**src/rtl/opr_phase_sequencer_pkg.sv**
```systemverilog
`default_nettype none
// ============================================================================
// Module      : opr_phase_sequencer_pkg
// Description : Shared types and timing constants for the execution-phase
//               sequencer and the instruction decoders that consume it.
// Revision    : 1.0 - initial release
// ============================================================================
package opr_phase_sequencer_pkg;

    localparam int NUM_PHASES = 6;

    // Default phase timing, also used by decoder benches
    localparam int DEF_CK_CYCLES  = 2;
    localparam int DEF_STB_CYCLES = 1;
    localparam int DEF_GAP_CYCLES = 1;

    typedef enum logic [1:0] {
        ST_IDLE  = 2'd0,
        ST_PHASE = 2'd1,
        ST_GAP   = 2'd2
    } seq_state_t;

    // Phase index 1..6; 0 means no phase
    typedef logic [2:0] phase_idx_t;

    // Counter width able to hold 0..n-1, never narrower than one bit
    function automatic int cnt_width(input int n);
        return (n > 1) ? $clog2(n) : 1;
    endfunction

endpackage
`default_nettype wire

```
**src/rtl/opr_phase_sequencer_if.sv**
```systemverilog
`default_nettype none
// ============================================================================
// Module      : opr_phase_sequencer_if
// Description : Run/step control, decoder done feedback and phase outputs
//               shared between the sequencer and its consumers.
// Revision    : 1.0 - initial release
// ============================================================================
interface opr_phase_sequencer_if;

    logic run;
    logic step;
    logic done;
    logic ck1, ck2, ck3, ck4, ck5, ck6;
    logic stb1, stb2, stb3, stb4, stb5, stb6;
    logic instr_start;
    logic busy;
    logic seq_error;

    // Sequencer side
    modport master (
        input  run, step, done,
        output ck1, ck2, ck3, ck4, ck5, ck6,
        output stb1, stb2, stb3, stb4, stb5, stb6,
        output instr_start, busy, seq_error
    );

    // Front panel / decoder side
    modport slave (
        output run, step, done,
        input  ck1, ck2, ck3, ck4, ck5, ck6,
        input  stb1, stb2, stb3, stb4, stb5, stb6,
        input  instr_start, busy, seq_error
    );

endinterface
`default_nettype wire

```
**src/rtl/opr_phase_sequencer_phase_decoder.sv**
```systemverilog
`default_nettype none
// ============================================================================
// Module      : opr_phase_sequencer_phase_decoder
// Description : Maps (state, phase index, sub-count) to one-hot ck and stb.
//               stbN is only ever raised together with ckN.
// Revision    : 1.0 - initial release
// ============================================================================
module opr_phase_sequencer_phase_decoder
    import opr_phase_sequencer_pkg::*;
#(
    parameter int CK_CYCLES = DEF_CK_CYCLES,
    parameter int SUB_W     = 2
) (
    input  seq_state_t              state,
    input  phase_idx_t              phase,
    input  logic [SUB_W-1:0]        sub,
    output logic [NUM_PHASES-1:0]   ck,
    output logic [NUM_PHASES-1:0]   stb
);

    localparam logic [SUB_W-1:0] STB_FROM = SUB_W'(CK_CYCLES);

    logic w_active;
    logic w_strobe;

    assign w_active = (state == ST_PHASE);
    assign w_strobe = (sub >= STB_FROM);

    for (genvar g = 0; g < NUM_PHASES; g++) begin : g_phase
        assign ck[g]  = w_active && (phase == phase_idx_t'(g + 1));
        assign stb[g] = ck[g] && w_strobe;
    end

endmodule
`default_nettype wire

```
**src/rtl/opr_phase_sequencer.sv**
```systemverilog
`default_nettype none
// ============================================================================
// Module      : opr_phase_sequencer
// Description : Master timing generator producing six execution phases
//               (ck/stb per phase), ending an instruction on decoder done
//               and chaining the next one while run is high.
// Revision    : 1.0 - initial release
// ============================================================================
module opr_phase_sequencer
    import opr_phase_sequencer_pkg::*;
#(
    parameter int CK_CYCLES  = DEF_CK_CYCLES,
    parameter int STB_CYCLES = DEF_STB_CYCLES,
    parameter int GAP_CYCLES = DEF_GAP_CYCLES
) (
    input  logic                    clk,
    input  logic                    reset_n,
    opr_phase_sequencer_if.master   bus
);

    localparam int PHASE_CYCLES = CK_CYCLES + STB_CYCLES;
    localparam int SUB_W        = cnt_width(PHASE_CYCLES);
    localparam int GAP_W        = cnt_width(GAP_CYCLES);
    localparam logic [SUB_W-1:0] SUB_LAST   = SUB_W'(PHASE_CYCLES - 1);
    localparam logic [GAP_W-1:0] GAP_LAST   = GAP_W'((GAP_CYCLES > 0) ? GAP_CYCLES - 1 : 0);
    localparam phase_idx_t       LAST_PHASE = phase_idx_t'(NUM_PHASES);

    seq_state_t        r_state, w_state;
    phase_idx_t        r_phase, w_phase;
    logic [SUB_W-1:0]  r_sub,   w_sub;
    logic [GAP_W-1:0]  r_gap,   w_gap;
    logic              r_err,   w_err;
    logic              w_to_gap, w_finish, w_start, w_set_err;
    logic [NUM_PHASES-1:0] w_ck, w_stb;

    // State register; asynchronous reset drops every output immediately
    always_ff @(posedge clk or negedge reset_n) begin
        if (!reset_n) begin
            r_state <= ST_IDLE;
            r_phase <= '0;
            r_sub   <= '0;
            r_gap   <= '0;
            r_err   <= 1'b0;
        end else begin
            r_state <= w_state;
            r_phase <= w_phase;
            r_sub   <= w_sub;
            r_gap   <= w_gap;
            r_err   <= w_err;
        end
    end

    // Next-state: phase stepping, early end on done, gap, restart on run
    always_comb begin
        w_state   = r_state;
        w_phase   = r_phase;
        w_sub     = r_sub;
        w_gap     = r_gap;
        w_err     = r_err;
        w_to_gap  = 1'b0;
        w_finish  = 1'b0;
        w_start   = 1'b0;
        w_set_err = 1'b0;

        case (r_state)
            ST_IDLE: begin
                w_start = bus.run || bus.step;
            end
            ST_PHASE: begin
                if (bus.done) begin
                    w_to_gap = 1'b1;
                end else if (r_sub == SUB_LAST) begin
                    if (r_phase == LAST_PHASE) begin
                        w_set_err = 1'b1;
                        w_to_gap  = 1'b1;
                    end else begin
                        w_phase = phase_idx_t'(r_phase + 3'd1);
                        w_sub   = '0;
                    end
                end else begin
                    w_sub = r_sub + SUB_W'(1);
                end
            end
            ST_GAP: begin
                if (r_gap == GAP_LAST) begin
                    w_finish = 1'b1;
                end else begin
                    w_gap = r_gap + GAP_W'(1);
                end
            end
            default: begin
                w_state = ST_IDLE;
            end
        endcase

        // With no gap the instruction ends in the same cycle it leaves PHASE
        if (w_to_gap) begin
            if (GAP_CYCLES == 0) begin
                w_finish = 1'b1;
            end else begin
                w_state = ST_GAP;
                w_gap   = '0;
            end
        end

        if (w_finish) begin
            if (bus.run) begin
                w_start = 1'b1;
            end else begin
                w_state = ST_IDLE;
                w_phase = '0;
                w_sub   = '0;
                w_gap   = '0;
            end
        end

        if (w_start) begin
            w_state = ST_PHASE;
            w_phase = phase_idx_t'(1);
            w_sub   = '0;
            w_gap   = '0;
            w_err   = 1'b0;
        end

        // A fresh error wins over the clear, so it stays visible for at
        // least one instruction even when the next one starts immediately
        if (w_set_err) begin
            w_err = 1'b1;
        end
    end

    opr_phase_sequencer_phase_decoder #(
        .CK_CYCLES (CK_CYCLES),
        .SUB_W     (SUB_W)
    ) u_phase_decoder (
        .state (r_state),
        .phase (r_phase),
        .sub   (r_sub),
        .ck    (w_ck),
        .stb   (w_stb)
    );

    assign bus.ck1  = w_ck[0];
    assign bus.ck2  = w_ck[1];
    assign bus.ck3  = w_ck[2];
    assign bus.ck4  = w_ck[3];
    assign bus.ck5  = w_ck[4];
    assign bus.ck6  = w_ck[5];
    assign bus.stb1 = w_stb[0];
    assign bus.stb2 = w_stb[1];
    assign bus.stb3 = w_stb[2];
    assign bus.stb4 = w_stb[3];
    assign bus.stb5 = w_stb[4];
    assign bus.stb6 = w_stb[5];

    assign bus.instr_start = (r_state == ST_PHASE) && (r_phase == phase_idx_t'(1))
                             && (r_sub == '0);
    assign bus.busy        = (r_state != ST_IDLE);
    assign bus.seq_error   = r_err;

endmodule
`default_nettype wire

```
**src/flat_wrapper.sv**
```systemverilog
// flat-port wrapper written by rule: the top's interface ports become plain ports
module opr_phase_sequencer_flat import opr_phase_sequencer_pkg::*;
#(
    parameter int CK_CYCLES  = DEF_CK_CYCLES,
    parameter int STB_CYCLES = DEF_STB_CYCLES,
    parameter int GAP_CYCLES = DEF_GAP_CYCLES
)
  (clk, reset_n, bus_run, bus_step, bus_done, bus_ck1, bus_ck2, bus_ck3, bus_ck4, bus_ck5, bus_ck6, bus_stb1, bus_stb2, bus_stb3, bus_stb4, bus_stb5, bus_stb6, bus_instr_start, bus_busy, bus_seq_error);
  opr_phase_sequencer_if bus_i ();
  input  logic clk;
  input  logic reset_n;
  input wire logic [$bits(bus_i.run)-1:0] bus_run;
  input wire logic [$bits(bus_i.step)-1:0] bus_step;
  input wire logic [$bits(bus_i.done)-1:0] bus_done;
  output wire logic [$bits(bus_i.ck1)-1:0] bus_ck1;
  output wire logic [$bits(bus_i.ck2)-1:0] bus_ck2;
  output wire logic [$bits(bus_i.ck3)-1:0] bus_ck3;
  output wire logic [$bits(bus_i.ck4)-1:0] bus_ck4;
  output wire logic [$bits(bus_i.ck5)-1:0] bus_ck5;
  output wire logic [$bits(bus_i.ck6)-1:0] bus_ck6;
  output wire logic [$bits(bus_i.stb1)-1:0] bus_stb1;
  output wire logic [$bits(bus_i.stb2)-1:0] bus_stb2;
  output wire logic [$bits(bus_i.stb3)-1:0] bus_stb3;
  output wire logic [$bits(bus_i.stb4)-1:0] bus_stb4;
  output wire logic [$bits(bus_i.stb5)-1:0] bus_stb5;
  output wire logic [$bits(bus_i.stb6)-1:0] bus_stb6;
  output wire logic [$bits(bus_i.instr_start)-1:0] bus_instr_start;
  output wire logic [$bits(bus_i.busy)-1:0] bus_busy;
  output wire logic [$bits(bus_i.seq_error)-1:0] bus_seq_error;
  assign bus_i.run = bus_run;
  assign bus_i.step = bus_step;
  assign bus_i.done = bus_done;
  assign bus_ck1 = bus_i.ck1;
  assign bus_ck2 = bus_i.ck2;
  assign bus_ck3 = bus_i.ck3;
  assign bus_ck4 = bus_i.ck4;
  assign bus_ck5 = bus_i.ck5;
  assign bus_ck6 = bus_i.ck6;
  assign bus_stb1 = bus_i.stb1;
  assign bus_stb2 = bus_i.stb2;
  assign bus_stb3 = bus_i.stb3;
  assign bus_stb4 = bus_i.stb4;
  assign bus_stb5 = bus_i.stb5;
  assign bus_stb6 = bus_i.stb6;
  assign bus_instr_start = bus_i.instr_start;
  assign bus_busy = bus_i.busy;
  assign bus_seq_error = bus_i.seq_error;
  opr_phase_sequencer #(.CK_CYCLES(CK_CYCLES), .STB_CYCLES(STB_CYCLES), .GAP_CYCLES(GAP_CYCLES)) u_core (.clk(clk), .reset_n(reset_n), .bus(bus_i));
endmodule
```
**config.mk**
```make
export PLATFORM = ihp-sg13g2
export DESIGN_NAME = opr_phase_sequencer_flat
export DESIGN_NICKNAME = d
export VERILOG_FILES = /design/src/rtl/opr_phase_sequencer_pkg.sv /design/src/rtl/opr_phase_sequencer_if.sv /design/src/rtl/opr_phase_sequencer_phase_decoder.sv /design/src/rtl/opr_phase_sequencer.sv /design/src/flat_wrapper.sv
export SDC_FILE = /design/constraint.sdc
export NUM_CORES = 1
export LEC_CHECK = 0
export BUFFER_PORTS_ARGS = -buffer_cell sg13g2_buf_2
export CORE_AREA = 20 20 83 86
export CTS_BUF_LIST = sg13g2_buf_8 sg13g2_buf_16
export CTS_CLUSTER_SIZE = 4
export DETAILED_ROUTE_END_ITERATION = 10
export DIE_AREA = 0 0 103 106
export GPL_ROUTABILITY_DRIVEN = 0
export HOLD_SLACK_MARGIN = 0.08
export SYNTH_ARGS = -nofsm -noshare
export SYNTH_HDL_FRONTEND = slang
export SYNTH_SLANG_ARGS = --single-unit
```
**constraint.sdc**
```tcl
create_clock -name clk -period 0.8 [get_ports clk]
set_input_delay 0.04 -clock clk [delete_from_list [all_inputs] [get_ports clk]]
set_output_delay 0.04 -clock clk [all_outputs]
set_load 0.01 [all_outputs]
```
# After elaboration in Yosys (flattened, before gate mapping)
# Index checks and enable logic that the tools add are counted.
[word_totals]
ram_bits = 0
romBits = 0
output_inout_bits = 15
n_memories = 0
register_bits = 9
input_bits = 5
elab_cells = 75
latch_bits = 0
[classes]
n_mul = 0
n_div = 0
n_shift = 0
addsub = 3
bitwise = 0
n_reduce_logical = 19
muxes = 38
n_lt_le_gt_ge = 1
n_eq_ne = 9
[op_table]
columns = ["cell", "count"]
rows = [
  ["$mux W2", 12],
  ["$mux W3", 7],
  ["$mux W1", 19],
  ["$logic_and A1 B1 Y1", 13],
  ["$eq A3 B3 Y1 const B", 3],
  ["$eq A3 B2 Y1 const B", 2],
  ["$eq A2 B2 Y1 const B", 2],
  ["$logic_not A2 Y1", 2],
  ["$reduce_bool A2 Y1", 2],
  ["$add A3 B1 Y3 const B", 1],
  ["$eq A3 B1 Y1 const B", 1],
  ["$reduce_or A3 Y1", 1],
  ["$add A2 B1 Y2 const B", 1],
  ["$eq A2 B1 Y1 const B", 1],
  ["$ge A2 B2 Y1 const B", 1],
  ["$add A1 B1 Y1 const B", 1],
  ["$logic_or A1 B1 Y1", 1],
]

# Depth between registers and ports, before layout
# Gate-level depths: netlist of the first run.
[depth]
depth_word = 9
depth_mapped = 4

# Hierarchy
# A second synthesis of the first run with hierarchy kept.
[hier_totals]
cells_unflattened = 74
hier_area_um2 = 1081.4
[by_module_without_submodules]
columns = ["mod", "instances", "cells_each", "area_each_um2", "seq_area_each_um2"]
rows = [
  ["opr_phase_sequencer", 1, 54, 892.7, 440.9],
  ["opr_phase_sequencer_phase_decoder", 1, 20, 188.7, 0.0],
]

# Least setup slack after synthesis of the first run
# No wires, ideal clock.
[synth_timing]
path_kind = "reg-to-reg"
from = "register u_core.r_state[0]"
to = "register u_core.r_err, in the netlist u_core.bus.seq_error"
setup_time_ns = 0.117
arrival_time_ns = 0.706
slack_ns = -0.023
period_less_slack_ns = 0.823
stages_incl_launch_ff = 5
cell_sequence = "dfrbpq_1 nor2b_2 nand2b_2 nor4_2 a21o_1"
[synth_between]
elab_chain_cells = 5
elab_cells_between_ends = 10
cone_classes = "eq/ne: 2; mux: 6; reduce/logical: 2"
[synth_lines]
columns = ["element", "line", "text"]
rows = [
  ["start, declared", "opr_phase_sequencer.sv:28", "seq_state_t r_state, w_state;"],
  ["start signal, assigned", "opr_phase_sequencer.sv:45", "r_state <= w_state;"],
  ["$logic_not A2 Y1", "opr_phase_sequencer.sv:65", "case (r_state)"],
  ["$mux W1", "opr_phase_sequencer.sv:65", ""],
  ["$mux W1", "opr_phase_sequencer.sv:107", "if (bus.run) begin"],
  ["$mux W1", "opr_phase_sequencer.sv:106", "if (w_finish) begin"],
  ["$reduce_bool A2 Y1 (no line)", "-", ""],
  ["end signal, assigned", "opr_phase_sequencer.sv:49", "r_err <= w_err;"],
  ["end, declared", "opr_phase_sequencer.sv:32", "logic r_err, w_err;"],
]
# Several ways; a longest one is shown, not always the timed one.
# A chain may end at the register's enable or synchronous reset.

# Final worst setup path of the first run
[layout_timing]
from = "register u_core.r_state[0]"
to = "register u_core.r_sub[0]"
[layout_between]
elab_chain_cells = 5
elab_cells_between_ends = 11
cone_classes = "eq/ne: 2; mux: 8; reduce/logical: 1"
[layout_lines]
columns = ["element", "line", "text"]
rows = [
  ["$eq A2 B1 Y1 or $logic_not A2 Y1 (tied branches)", "opr_phase_sequencer.sv:65", ""],
  ["$mux W2 or $mux W1 (tied branches)", "opr_phase_sequencer.sv:65", ""],
  ["$mux W2 or $mux W1 (tied branches)", "opr_phase_sequencer.sv:107", ""],
  ["$mux W2 or $mux W1 (tied branches)", "opr_phase_sequencer.sv:106", ""],
  ["$mux W2 (*)", "opr_phase_sequencer.sv:117", "if (w_start) begin"],
  ["via u_core.w_sub[0]", "opr_phase_sequencer.sv:30", "logic [SUB_W-1:0] r_sub, w_sub;"],
  ["end signal, assigned", "opr_phase_sequencer.sv:47", "r_sub <= w_sub;"],
  ["end, declared", "opr_phase_sequencer.sv:30", ""],
]
# Mark *: on every way through the listed nets, which the timed path passes. The rest lies on a longest branch.

==> impl_metrics.tcl, run 1 <==
set metrics [dict create \
    status "finished with violations" \
    violations "setup timing" \
    taps 0 \
    whs_ns 0.165 \
    clock_path_buffers 2 \
    avgViaCountPerCell 5.25 \
    drv_slew 0 \
    max_slew_margin_pct 90.7 \
    drv_cap 0 \
    grt_remaining_overflow 0 \
    finalCriticalPeriod_ns 0.908 \
    hold_viol 0 \
    drt_iter0_drc 21 \
    core_um2 3770 \
    rr_worst_depth 8 \
    ys_seq_area_share_pct 42.0 \
    cp-startpoint "u_core.r_state[0]$_DFF_PN0_" \
    firstDrtPassIters 4 \
    start_util_pct 27.8 \
    dp.cells 114 \
    synth_area_um2 1050 \
    worst-slew-pin-transition_ns 0.234 \
    grt_pass1_vias 697 \
    ioPinCount 20 \
    synthCells 68 \
    max_freq_mhz 1100 \
    ys_types 22 \
    drt_wl_total_um 2870 \
    yosys_warnings 1 \
    drc_errors 0 \
    synth_area_per_cell_um2 15.4 \
    crit_path_start_kind "flip-flop" \
    grt_max_degree 9 \
    layout.nets 136 \
    ir_drop_v 0.00627 \
    root_buffer "buf_8" \
    rr_startpoint "u_core.r_state[0]$_DFF_PN0_" \
    antenna_left 0 \
    ys.flop_type "dfrbpq_1" \
    syn-num-nets 73 \
    wl_per_cell_um 22.1 \
    power_density_nw_per_um2 1300 \
    metal2_usage_pct 10.7 \
    cts.sinks 9 \
    regArea_um2 448 \
    antenna_found_initial 0 \
    vias 682 \
    p_clk_share_pct 18.6 \
    grt_first_pass_wirelength_um 4350 \
    syn_to_final_growth_pct 60.7 \
    synth_seq_cells 9 \
    rows 16 \
    cp-endpoint "u_core.r_sub[0]$_DFF_PN0_" \
    grtUsageTotal_pct 3.69 \
    antenna_cells 0 \
    required_ns 0.81 \
    hp-class "primary input to flip-flop" \
    dieArea_um2 10900 \
    drv_fanout 0 \
    setup_ws_ns -0.108 \
    use_metal4_pct 0 \
    critical_path_class "flip-flop to flip-flop" \
    final.period_utilization_pct 114 \
    r2r_slack_ns -0.11 \
    nFillCells 248 \
    rsz0062_at_grt "true" \
    fp.dieH_um 106 \
    tritoncts "built" \
    p_sw_uw 639 \
    skew_ns 0.00266 \
    instances_no_fill 130 \
    die_w_um 103 \
    p_comb_share_pct 42.3 \
    critPathArrivalTime_ns 0.91 \
    numCtsBuffers 3 \
    htree_levels 1 \
    r2r_end "u_core.r_sub[0]$_DFF_PN0_" \
    setup_viol 21 \
    cts.clk_slew.worst_paths_ns 0.03 \
    critPathMaxFanout 3 \
    seq_power_share_pct 39.0 \
    busiest_layer "Metal2" \
    drive_above_1_share_pct 40.8 \
    multi_input_area_um2 635 \
    clock_latency_ns 0.13 \
    swShare_pct 29.3 \
    grt_use_metal3_pct 4.94 \
    leakage_nw 137 \
    cp-end-kind "flip-flop" \
    dp_hpwl_um 2070 \
    io_buffers 19 \
    p_int_mw 1.54 \
]
cell families after synthesis:
logic type | Yosys count | share of synthesized area, %
simple gates | 43 | 43.4
compound gates | 11 | 10.2
flops | 9 | 42.0
buf+inv | 3 | 1.56
xor+xnor | 2 | 2.77
Yosys cell counts, types with 2 or more instances:
cell type | n | share of area, %
a21oi_1 | 3 | 2.6
a22oi_1 | 2 | 2.1
and2_1 | 3 | 2.6
dfrbpq_1 | 9 | 42
inv_1 | 3 | 1.6
nand2_1 | 2 | 1.4
nand2b_2 | 3 | 4.2
nand3_1 | 2 | 1.7
nand3b_1 | 2 | 2.4
nor2_1 | 13 | 9.0
nor2b_1 | 3 | 2.6
nor3_1 | 4 | 3.5
nor4_2 | 4 | 8.3
o21ai_1 | 5 | 4.3
or2_2 | 2 | 2.1
xnor2_1 | 2 | 2.8
metal layers:
metal | wire (µm) | share of wire (%)
Metal2 | 1760 | 61
Metal4 | 1 | 0.035
Metal5 | 0 | 0
Metal3 | 1100 | 38
per-stage QoR:
stage          setup WS (ns)  TNS [ns]  area [µm²]  util (%)  power [mW]
3_5_place_dp         -0.0636    -0.352        1420      37.7        1.52
4_1_cts               -0.110     -1.49        1610      42.7        2.07
6_report              -0.108     -1.41        1690      44.7        2.18
2_1_floorplan         0.0154         0        1050         -        1.19
3_3_place_gp         -0.0160   -0.0203        1420      37.7        1.51
5_1_grt               -0.181     -2.82        1690      44.7        2.31
what timing repair did:
action                     in CTS  in global routing
setup endpoints to repair      20                 22
hold endpoints to repair        1                  0
setup buffers                   8                  4
resized for setup              11                  7
pin swaps                      12                  2
hold buffers                    1                  0
cloned                          0                  0
worst max-delay path, cell delays in order, from the launching register on:
cell	delay, ns
dfrbpq_2	0.18
buf_1	0.07
nand2b_2	0.07
buf_2	0.10
buf_8	0.08
buf_2	0.07
nor4_2	0.10
a21oi_1	0.06
nor2_1	0.05
flip-flops by register name, indices dropped and copies added, names as in the netlist:
signal / count
u_core.bus.seq_error: 1
u_core.r_gap: 1
u_core.r_phase: 3
u_core.r_state: 2
u_core.r_sub: 2
final cells by class:
class,instances,area share (%)
clock buffers,3,4.20
clock inverters,1,0.323
inverters,3,0.969
multi-input cells,56,37.7
flip-flops and latches,9,26.6
repair buffers,58,30.2
how the worst min path moves through the flow:
stage                       start                          endpoint  slack [ns]  cells after the start
after floorplan           reset_n  u_core.bus.seq_error$_DFFE_PN0P_        0.14                      0
after global placement    reset_n  u_core.bus.seq_error$_DFFE_PN0P_        0.21                      1
after detailed placement  reset_n  u_core.bus.seq_error$_DFFE_PN0P_        0.21                      1
after CTS                 bus_run            u_core.r_gap$_DFF_PN0_        0.17                      4
after global routing      bus_run            u_core.r_gap$_DFF_PN0_        0.18                      4
final                     bus_run            u_core.r_gap$_DFF_PN0_        0.16                      4
power by group through the flow:
stage          clock network, mW  registers, mW  logic, mW
3_5_place_dp                   0          0.854      0.668
5_1_grt                    0.435          0.869       1.01
2_1_floorplan                  0          0.856      0.333
3_3_place_gp                   0          0.847      0.663
6_report                   0.406          0.853      0.925
4_1_cts                    0.413          0.853      0.805
placed cells by master (no fill, tap or decap), drive strengths merged, types with 2 or more instances in the layout:
cell type / count
and2: 3
o21ai: 5
nor4: 5
nand2b: 4
nor3: 5
nand3: 2
a22oi: 2
xnor2: 2
dfrbpq: 9
nand3b: 2
a21oi: 3
nor2b: 4
nor2: 13
buf: 60
nand2: 3
or2: 2
inv: 4
Power figures use the tool's default switching activity.
==> run 2, diff against run 1 <==
Settings changed: MAX_ROUTING_LAYER from default to Metal4.
==> run 2 against run 1 <==
The flow still finishes with violations (setup timing). Clock power hardly changed. Utilization stayed put. Hold slack better by 0.0025 ns. Clock-buffer cell count stayed put. Sequential power hardly changed. Critical path type unchanged. Largest cell class unchanged.
==> impl_metrics.tcl, run 2 (synthesized netlist as in run 1, its figures left out) <==
set metrics [dict create \
    hold_viol 0 \
    crit_path_start_kind "flip-flop" \
    leakage_nw 137 \
    wl_per_cell_um 22.2 \
    drc_errors 0 \
    layout_common_cells "buf_1, buf_2, nor2_1" \
    firstDrtPassIters 4 \
    worst-slew-pin-transition_ns 0.231 \
    crit_family "buffers and inverters" \
    critPathMaxFanout 3 \
    start_util_pct 27.8 \
    pre_cts_slack_ns -0.0636 \
    regMostFlops "u_core.r_phase" \
    rr_worst_depth 8 \
    clock_path_buffers 2 \
    final.period_utilization_pct 113 \
    cts.clk_slew.worst_paths_ns 0.03 \
    cp-startpoint "u_core.r_state[0]$_DFF_PN0_" \
    path_cells "buf_1, nand2b_2, buf_2, buf_8, buf_2, nor4_2, a21oi_1, nor2_1" \
    hold_depth 4 \
    required_ns 0.81 \
    layout.nets 136 \
    cp.buffers_inverters 4 \
    hold_start "bus_run" \
    syn_to_final_growth_pct 60.7 \
    drv_cap 0 \
    grt_remaining_overflow 0 \
    setup_viol 20 \
    core_um2 3770 \
    violations "setup timing" \
    drv_fanout 0 \
    drt_wl_total_um 2880 \
    ir_drop_v 0.00625 \
    numCtsBuffers 3 \
    crit_path_top_delay_cell "dfrbpq_2" \
    tritoncts "built" \
    fp.dieH_um 106 \
    finalPower_mw 2.18 \
    grtUsageTotal_pct 5.18 \
    power_density_nw_per_um2 1290 \
    layout_commonest_cell "buf_1" \
    skew_ns 0.00245 \
    taps 0 \
    vias 693 \
    drv_slew 0 \
    ioPinCount 20 \
    antenna_found_initial 0 \
    largest_reg_flops 3 \
    grt_first_pass_wirelength_um 4350 \
    dieArea_um2 10900 \
    dp_hpwl_um 2070 \
    root_buffer "buf_8" \
    io_buffers 19 \
    max_slew_margin_pct 90.8 \
    max_freq_mhz 1100 \
    rr_startpoint "u_core.r_state[0]$_DFF_PN0_" \
    critPathArrivalTime_ns 0.91 \
    cp.depth 8 \
    setup_ws_ns -0.107 \
    avgViaCountPerCell 5.33 \
    antenna_left 0 \
    grt_pass1_vias 701 \
    clock_latency_ns 0.13 \
    status "finished with violations" \
    reg_top3 "u_core.r_phase: 3 flops, u_core.r_state: 2 flops, u_core.r_sub: 2 flops" \
    die_w_um 103 \
    critical_path.max_stage_delay_ns 0.18 \
    critical_path_class "flip-flop to flip-flop" \
    grt_max_degree 9 \
    crit_top_cell "buf_2" \
    drive_above_1_share_pct 40.8 \
    htree_levels 1 \
    rows 16 \
    drt_iter0_drc 20 \
    cp-end-kind "flip-flop" \
    cts.sinks 9 \
    finalCriticalPeriod_ns 0.907 \
    rsz0062_at_grt "true" \
    antenna_cells 0 \
    hp-class "primary input to flip-flop" \
]
-- run 2: cell counts in the layout (fill, tap and decap cells not counted) --
No cell type changed its count.
-- run 2: stage by stage --
| stage | utilization (%) | hold slack [ns] | setup TNS (ns) | cell area [µm²] | cells |
|---|---|---|---|---|---|
| final | 44.7 | 0.167 | -1.38 | 1690 | 130 |
| after global routing | 44.7 | 0.177 | -2.82 | 1690 | 130 |
| after CTS | 42.7 | 0.167 | -1.49 | 1610 | 126 |
| after detailed placement | 37.7 | 0.206 | -0.352 | 1420 | 114 |
| after global placement | 37.7 | 0.205 | -0.0203 | 1420 | 114 |
| after floorplan | - | 0.137 | 0 | 1050 | 68 |
-- run 2: where the power goes --
group          switching [mW]  internal [mW]  total [mW]
clock                   0.126          0.279       0.405
sequential             0.0892          0.762       0.852
combinational           0.421          0.503       0.924
total                   0.636           1.54        2.18
-- run 2: worst paths after layout --
check / end / slack [ns]
max: u_core.r_sub[0]$_DFF_PN0_ / -0.11
min: u_core.r_gap$_DFF_PN0_ / 0.17
max reg2reg: u_core.r_sub[0]$_DFF_PN0_ / -0.11
min reg2reg: u_core.r_gap$_DFF_PN0_ / 0.28
max in group asynchronous: u_core.r_phase[1]$_DFF_PN0_ / 0.06
min in group asynchronous: u_core.bus.seq_error$_DFFE_PN0P_ / 0.44
-- run 2: cell type report --
type / count / area (µm²)
clock buffer: 3 / 70.8
clock inverter: 1 / 5.44
fill: 248 / 2090
inverter: 3 / 16.3
multi-input combinational: 56 / 635
sequential: 9 / 448
timing repair buffer: 58 / 510
-- run 2: routing by layer --
metal   vias up  global-route usage [%]  routed length, µm
Metal5        -                       -                  0
Metal4        0                       0                 26
Metal3        8                    4.90               1120
Metal2      319                    10.8               1740
Metal1      366                       -                  -
-- run 2: worst reg2reg max path, stage delays in order (launching register included) --
cell and delay, ns:
dfrbpq_2 0.18, buf_1 0.07, nand2b_2 0.07, buf_2 0.10
buf_8 0.08, buf_2 0.07, nor4_2 0.10, a21oi_1 0.06
nor2_1 0.05
-- run 2: timing repair --
item | CTS | global route
pin swaps | 12 | 2
setup buffers | 8 | 4
gates resized for setup | 11 | 7
endpoints found under the hold margin | 1 | 0
hold buffers | 1 | 0
endpoints found under the setup margin | 20 | 22
==> run 3, diff against run 2 <==
Settings changed: PLACE_DENSITY_LB_ADDON from default to 0.1.
Clock period 0.8 ns to 1 ns, I/O delays scaled along.
==> run 3 against run 2 <==
The flow now finishes without violations. Die area did not move. Critical path depth fell by 3. Hold slack got worse by 0.030 ns. Final cell count fell by 23%. Global-route usage fell by 0.81 points. Critical endpoint is now bus_instr_start. Largest power group is now sequential cells. Highest routed layer unchanged.
==> impl_metrics.tcl, run 3 (synthesized netlist as in run 1, its figures left out) <==
set metrics [dict create \
    ir_drop_v 0.00483 \
    wl_per_cell_um 23.8 \
    p_clk_share_pct 22.3 \
    antenna_found_initial 0 \
    antenna_left 0 \
    cp-end-kind "output pin" \
    critPathMaxFanout 8 \
    fin_tns_setup_ns 0 \
    drv_cap 0 \
    final.period_utilization_pct 93.0 \
    grt_pass1_vias 550 \
    syn_to_final_growth_pct 30.1 \
    drt_iter0_drc 47 \
    instances_no_fill 100 \
    clock_path_buffers 2 \
    seq_power_share_pct 46.1 \
    cts.clk_slew.worst_paths_ns 0.03 \
    worst-slew-pin-transition_ns 0.163 \
    grt_remaining_overflow 0 \
    root_buffer "buf_8" \
    final_cell_area_um2 1360 \
    hold_viol 0 \
    antenna_cells 0 \
    setup_ws_ns 0.0700 \
    hp-class "primary input to asynchronous set/reset pin" \
    firstDrtPassIters 4 \
    ioPinCount 20 \
    drt_wl_total_um 2380 \
    max_freq_mhz 1080 \
    clock_latency_ns 0.13 \
    grtUsageTotal_pct 4.37 \
    die_w_um 103 \
    grt_max_degree 9 \
    pre_cts_slack_ns 0.111 \
    largest_reg_flops 3 \
    numCtsBuffers 3 \
    layout.nets 106 \
    dieArea_um2 10900 \
    drv_slew 0 \
    max_slew_margin_pct 93.5 \
    p_sw_uw 431 \
    tritoncts "built" \
    dp.cells 91 \
    start_util_pct 27.8 \
    cts.sinks 9 \
    critPathArrivalTime_ns 0.88 \
    htree_levels 1 \
    taps 0 \
    placed_area_um2 1250 \
    fp.dieH_um 106 \
    drc_errors 0 \
    utilization_pct 36.2 \
    r2r_slack_ns 0.08 \
    swShare_pct 29.2 \
    rows 16 \
    rsz0062_at_grt "false" \
    finalPower_mw 1.48 \
    critical_path_class "flip-flop to output pin" \
    p_comb_share_pct 31.6 \
    drive_above_1_share_pct 35.0 \
    drv_fanout 0 \
    grt_first_pass_wirelength_um 3550 \
    power_density_nw_per_um2 1080 \
    leakage_nw 155 \
    cts_hold_buffers 0 \
    skew_ns 0.00119 \
    reg_top3 "u_core.r_phase: 3 flops, u_core.r_state: 2 flops, u_core.r_sub: 2 flops" \
    status "complete, no violations" \
    layout_common_cells "buf_2, nor2_1, buf_1" \
    crit_path_start_kind "flip-flop" \
    setup_viol 0 \
    dp_hpwl_um 1840 \
    p_int_mw 1.04 \
    layout_commonest_cell "buf_2" \
    required_ns 0.95 \
    regMostFlops "u_core.r_phase" \
    finalCriticalPeriod_ns 0.930 \
    whs_ns 0.137 \
    vias 588 \
    io_buffers 19 \
    avgViaCountPerCell 5.88 \
    core_um2 3770 \
]
[run 3: cell types whose count changed in the layout (fill, tap and decap cells not counted), moves of 2 or more]
cell and delta:
buf_2 -7, buf_8 -2, nor3_1 +4, dfrbpq_1 +3
dfrbpq_2 -3, nor3_2 -4, buf_1 -20
[run 3: path summary, 6_finish.rpt]
kind                                                  start                     endpoint  depth (start not counted)
max in group asynchronous                           reset_n  u_core.r_state[0]$_DFF_PN0_                          2
worst min register to register       u_core.r_gap$_DFF_PN0_       u_core.r_gap$_DFF_PN0_                          2
worst max-delay path            u_core.r_phase[0]$_DFF_PN0_              bus_instr_start                          5
worst max register to register  u_core.r_state[1]$_DFF_PN0_  u_core.r_phase[1]$_DFF_PN0_                          5
worst min-delay path                                reset_n  u_core.r_phase[0]$_DFF_PN0_                          1
min in group clk                                    bus_run       u_core.r_gap$_DFF_PN0_                          4
[run 3: critical path: stages, from the launching register on]
cell	delay (ns)
dfrbpq_2	0.22
inv_1	0.08
nor4_2	0.19
inv_1	0.06
nor3_1	0.09
buf_2	0.11
[run 3: area by class of cell]
type | count | area, µm²
flip-flops and latches | 9 | 443
inverters | 3 | 16.3
clock buffers | 3 | 70.8
multi-input cells | 56 | 591
repair buffers | 28 | 238
fillers | 259 | 2410
clock inverters | 1 | 5.44
[run 3: per-layer routing]
| metal | up-vias | GRT usage [%] | routed length [µm] |
|---|---|---|---|
| Metal2 | 270 | 8.83 | 1480 |
| Metal1 | 308 | - | - |
| Metal5 | - | - | 0 |
| Metal3 | 10 | 4.31 | 871 |
| Metal4 | 0 | 0 | 36 |
[run 3: power groups by stage]
| stage | registers [mW] | logic, mW | clock network (mW) |
|---|---|---|---|
| after floorplan | 0.681 | 0.266 | 0 |
| after global placement | 0.679 | 0.433 | 0 |
| after detailed placement | 0.680 | 0.422 | 0 |
| after CTS | 0.676 | 0.444 | 0.336 |
| after global routing | 0.690 | 0.514 | 0.356 |
| final | 0.681 | 0.466 | 0.329 |
[run 3: timing repair]
action / in CTS / in global routing
gates resized for setup: 0 / 1
pin swaps: 1 / 2
setup endpoints to repair: 1 / 8
setup buffers: 2 / 3
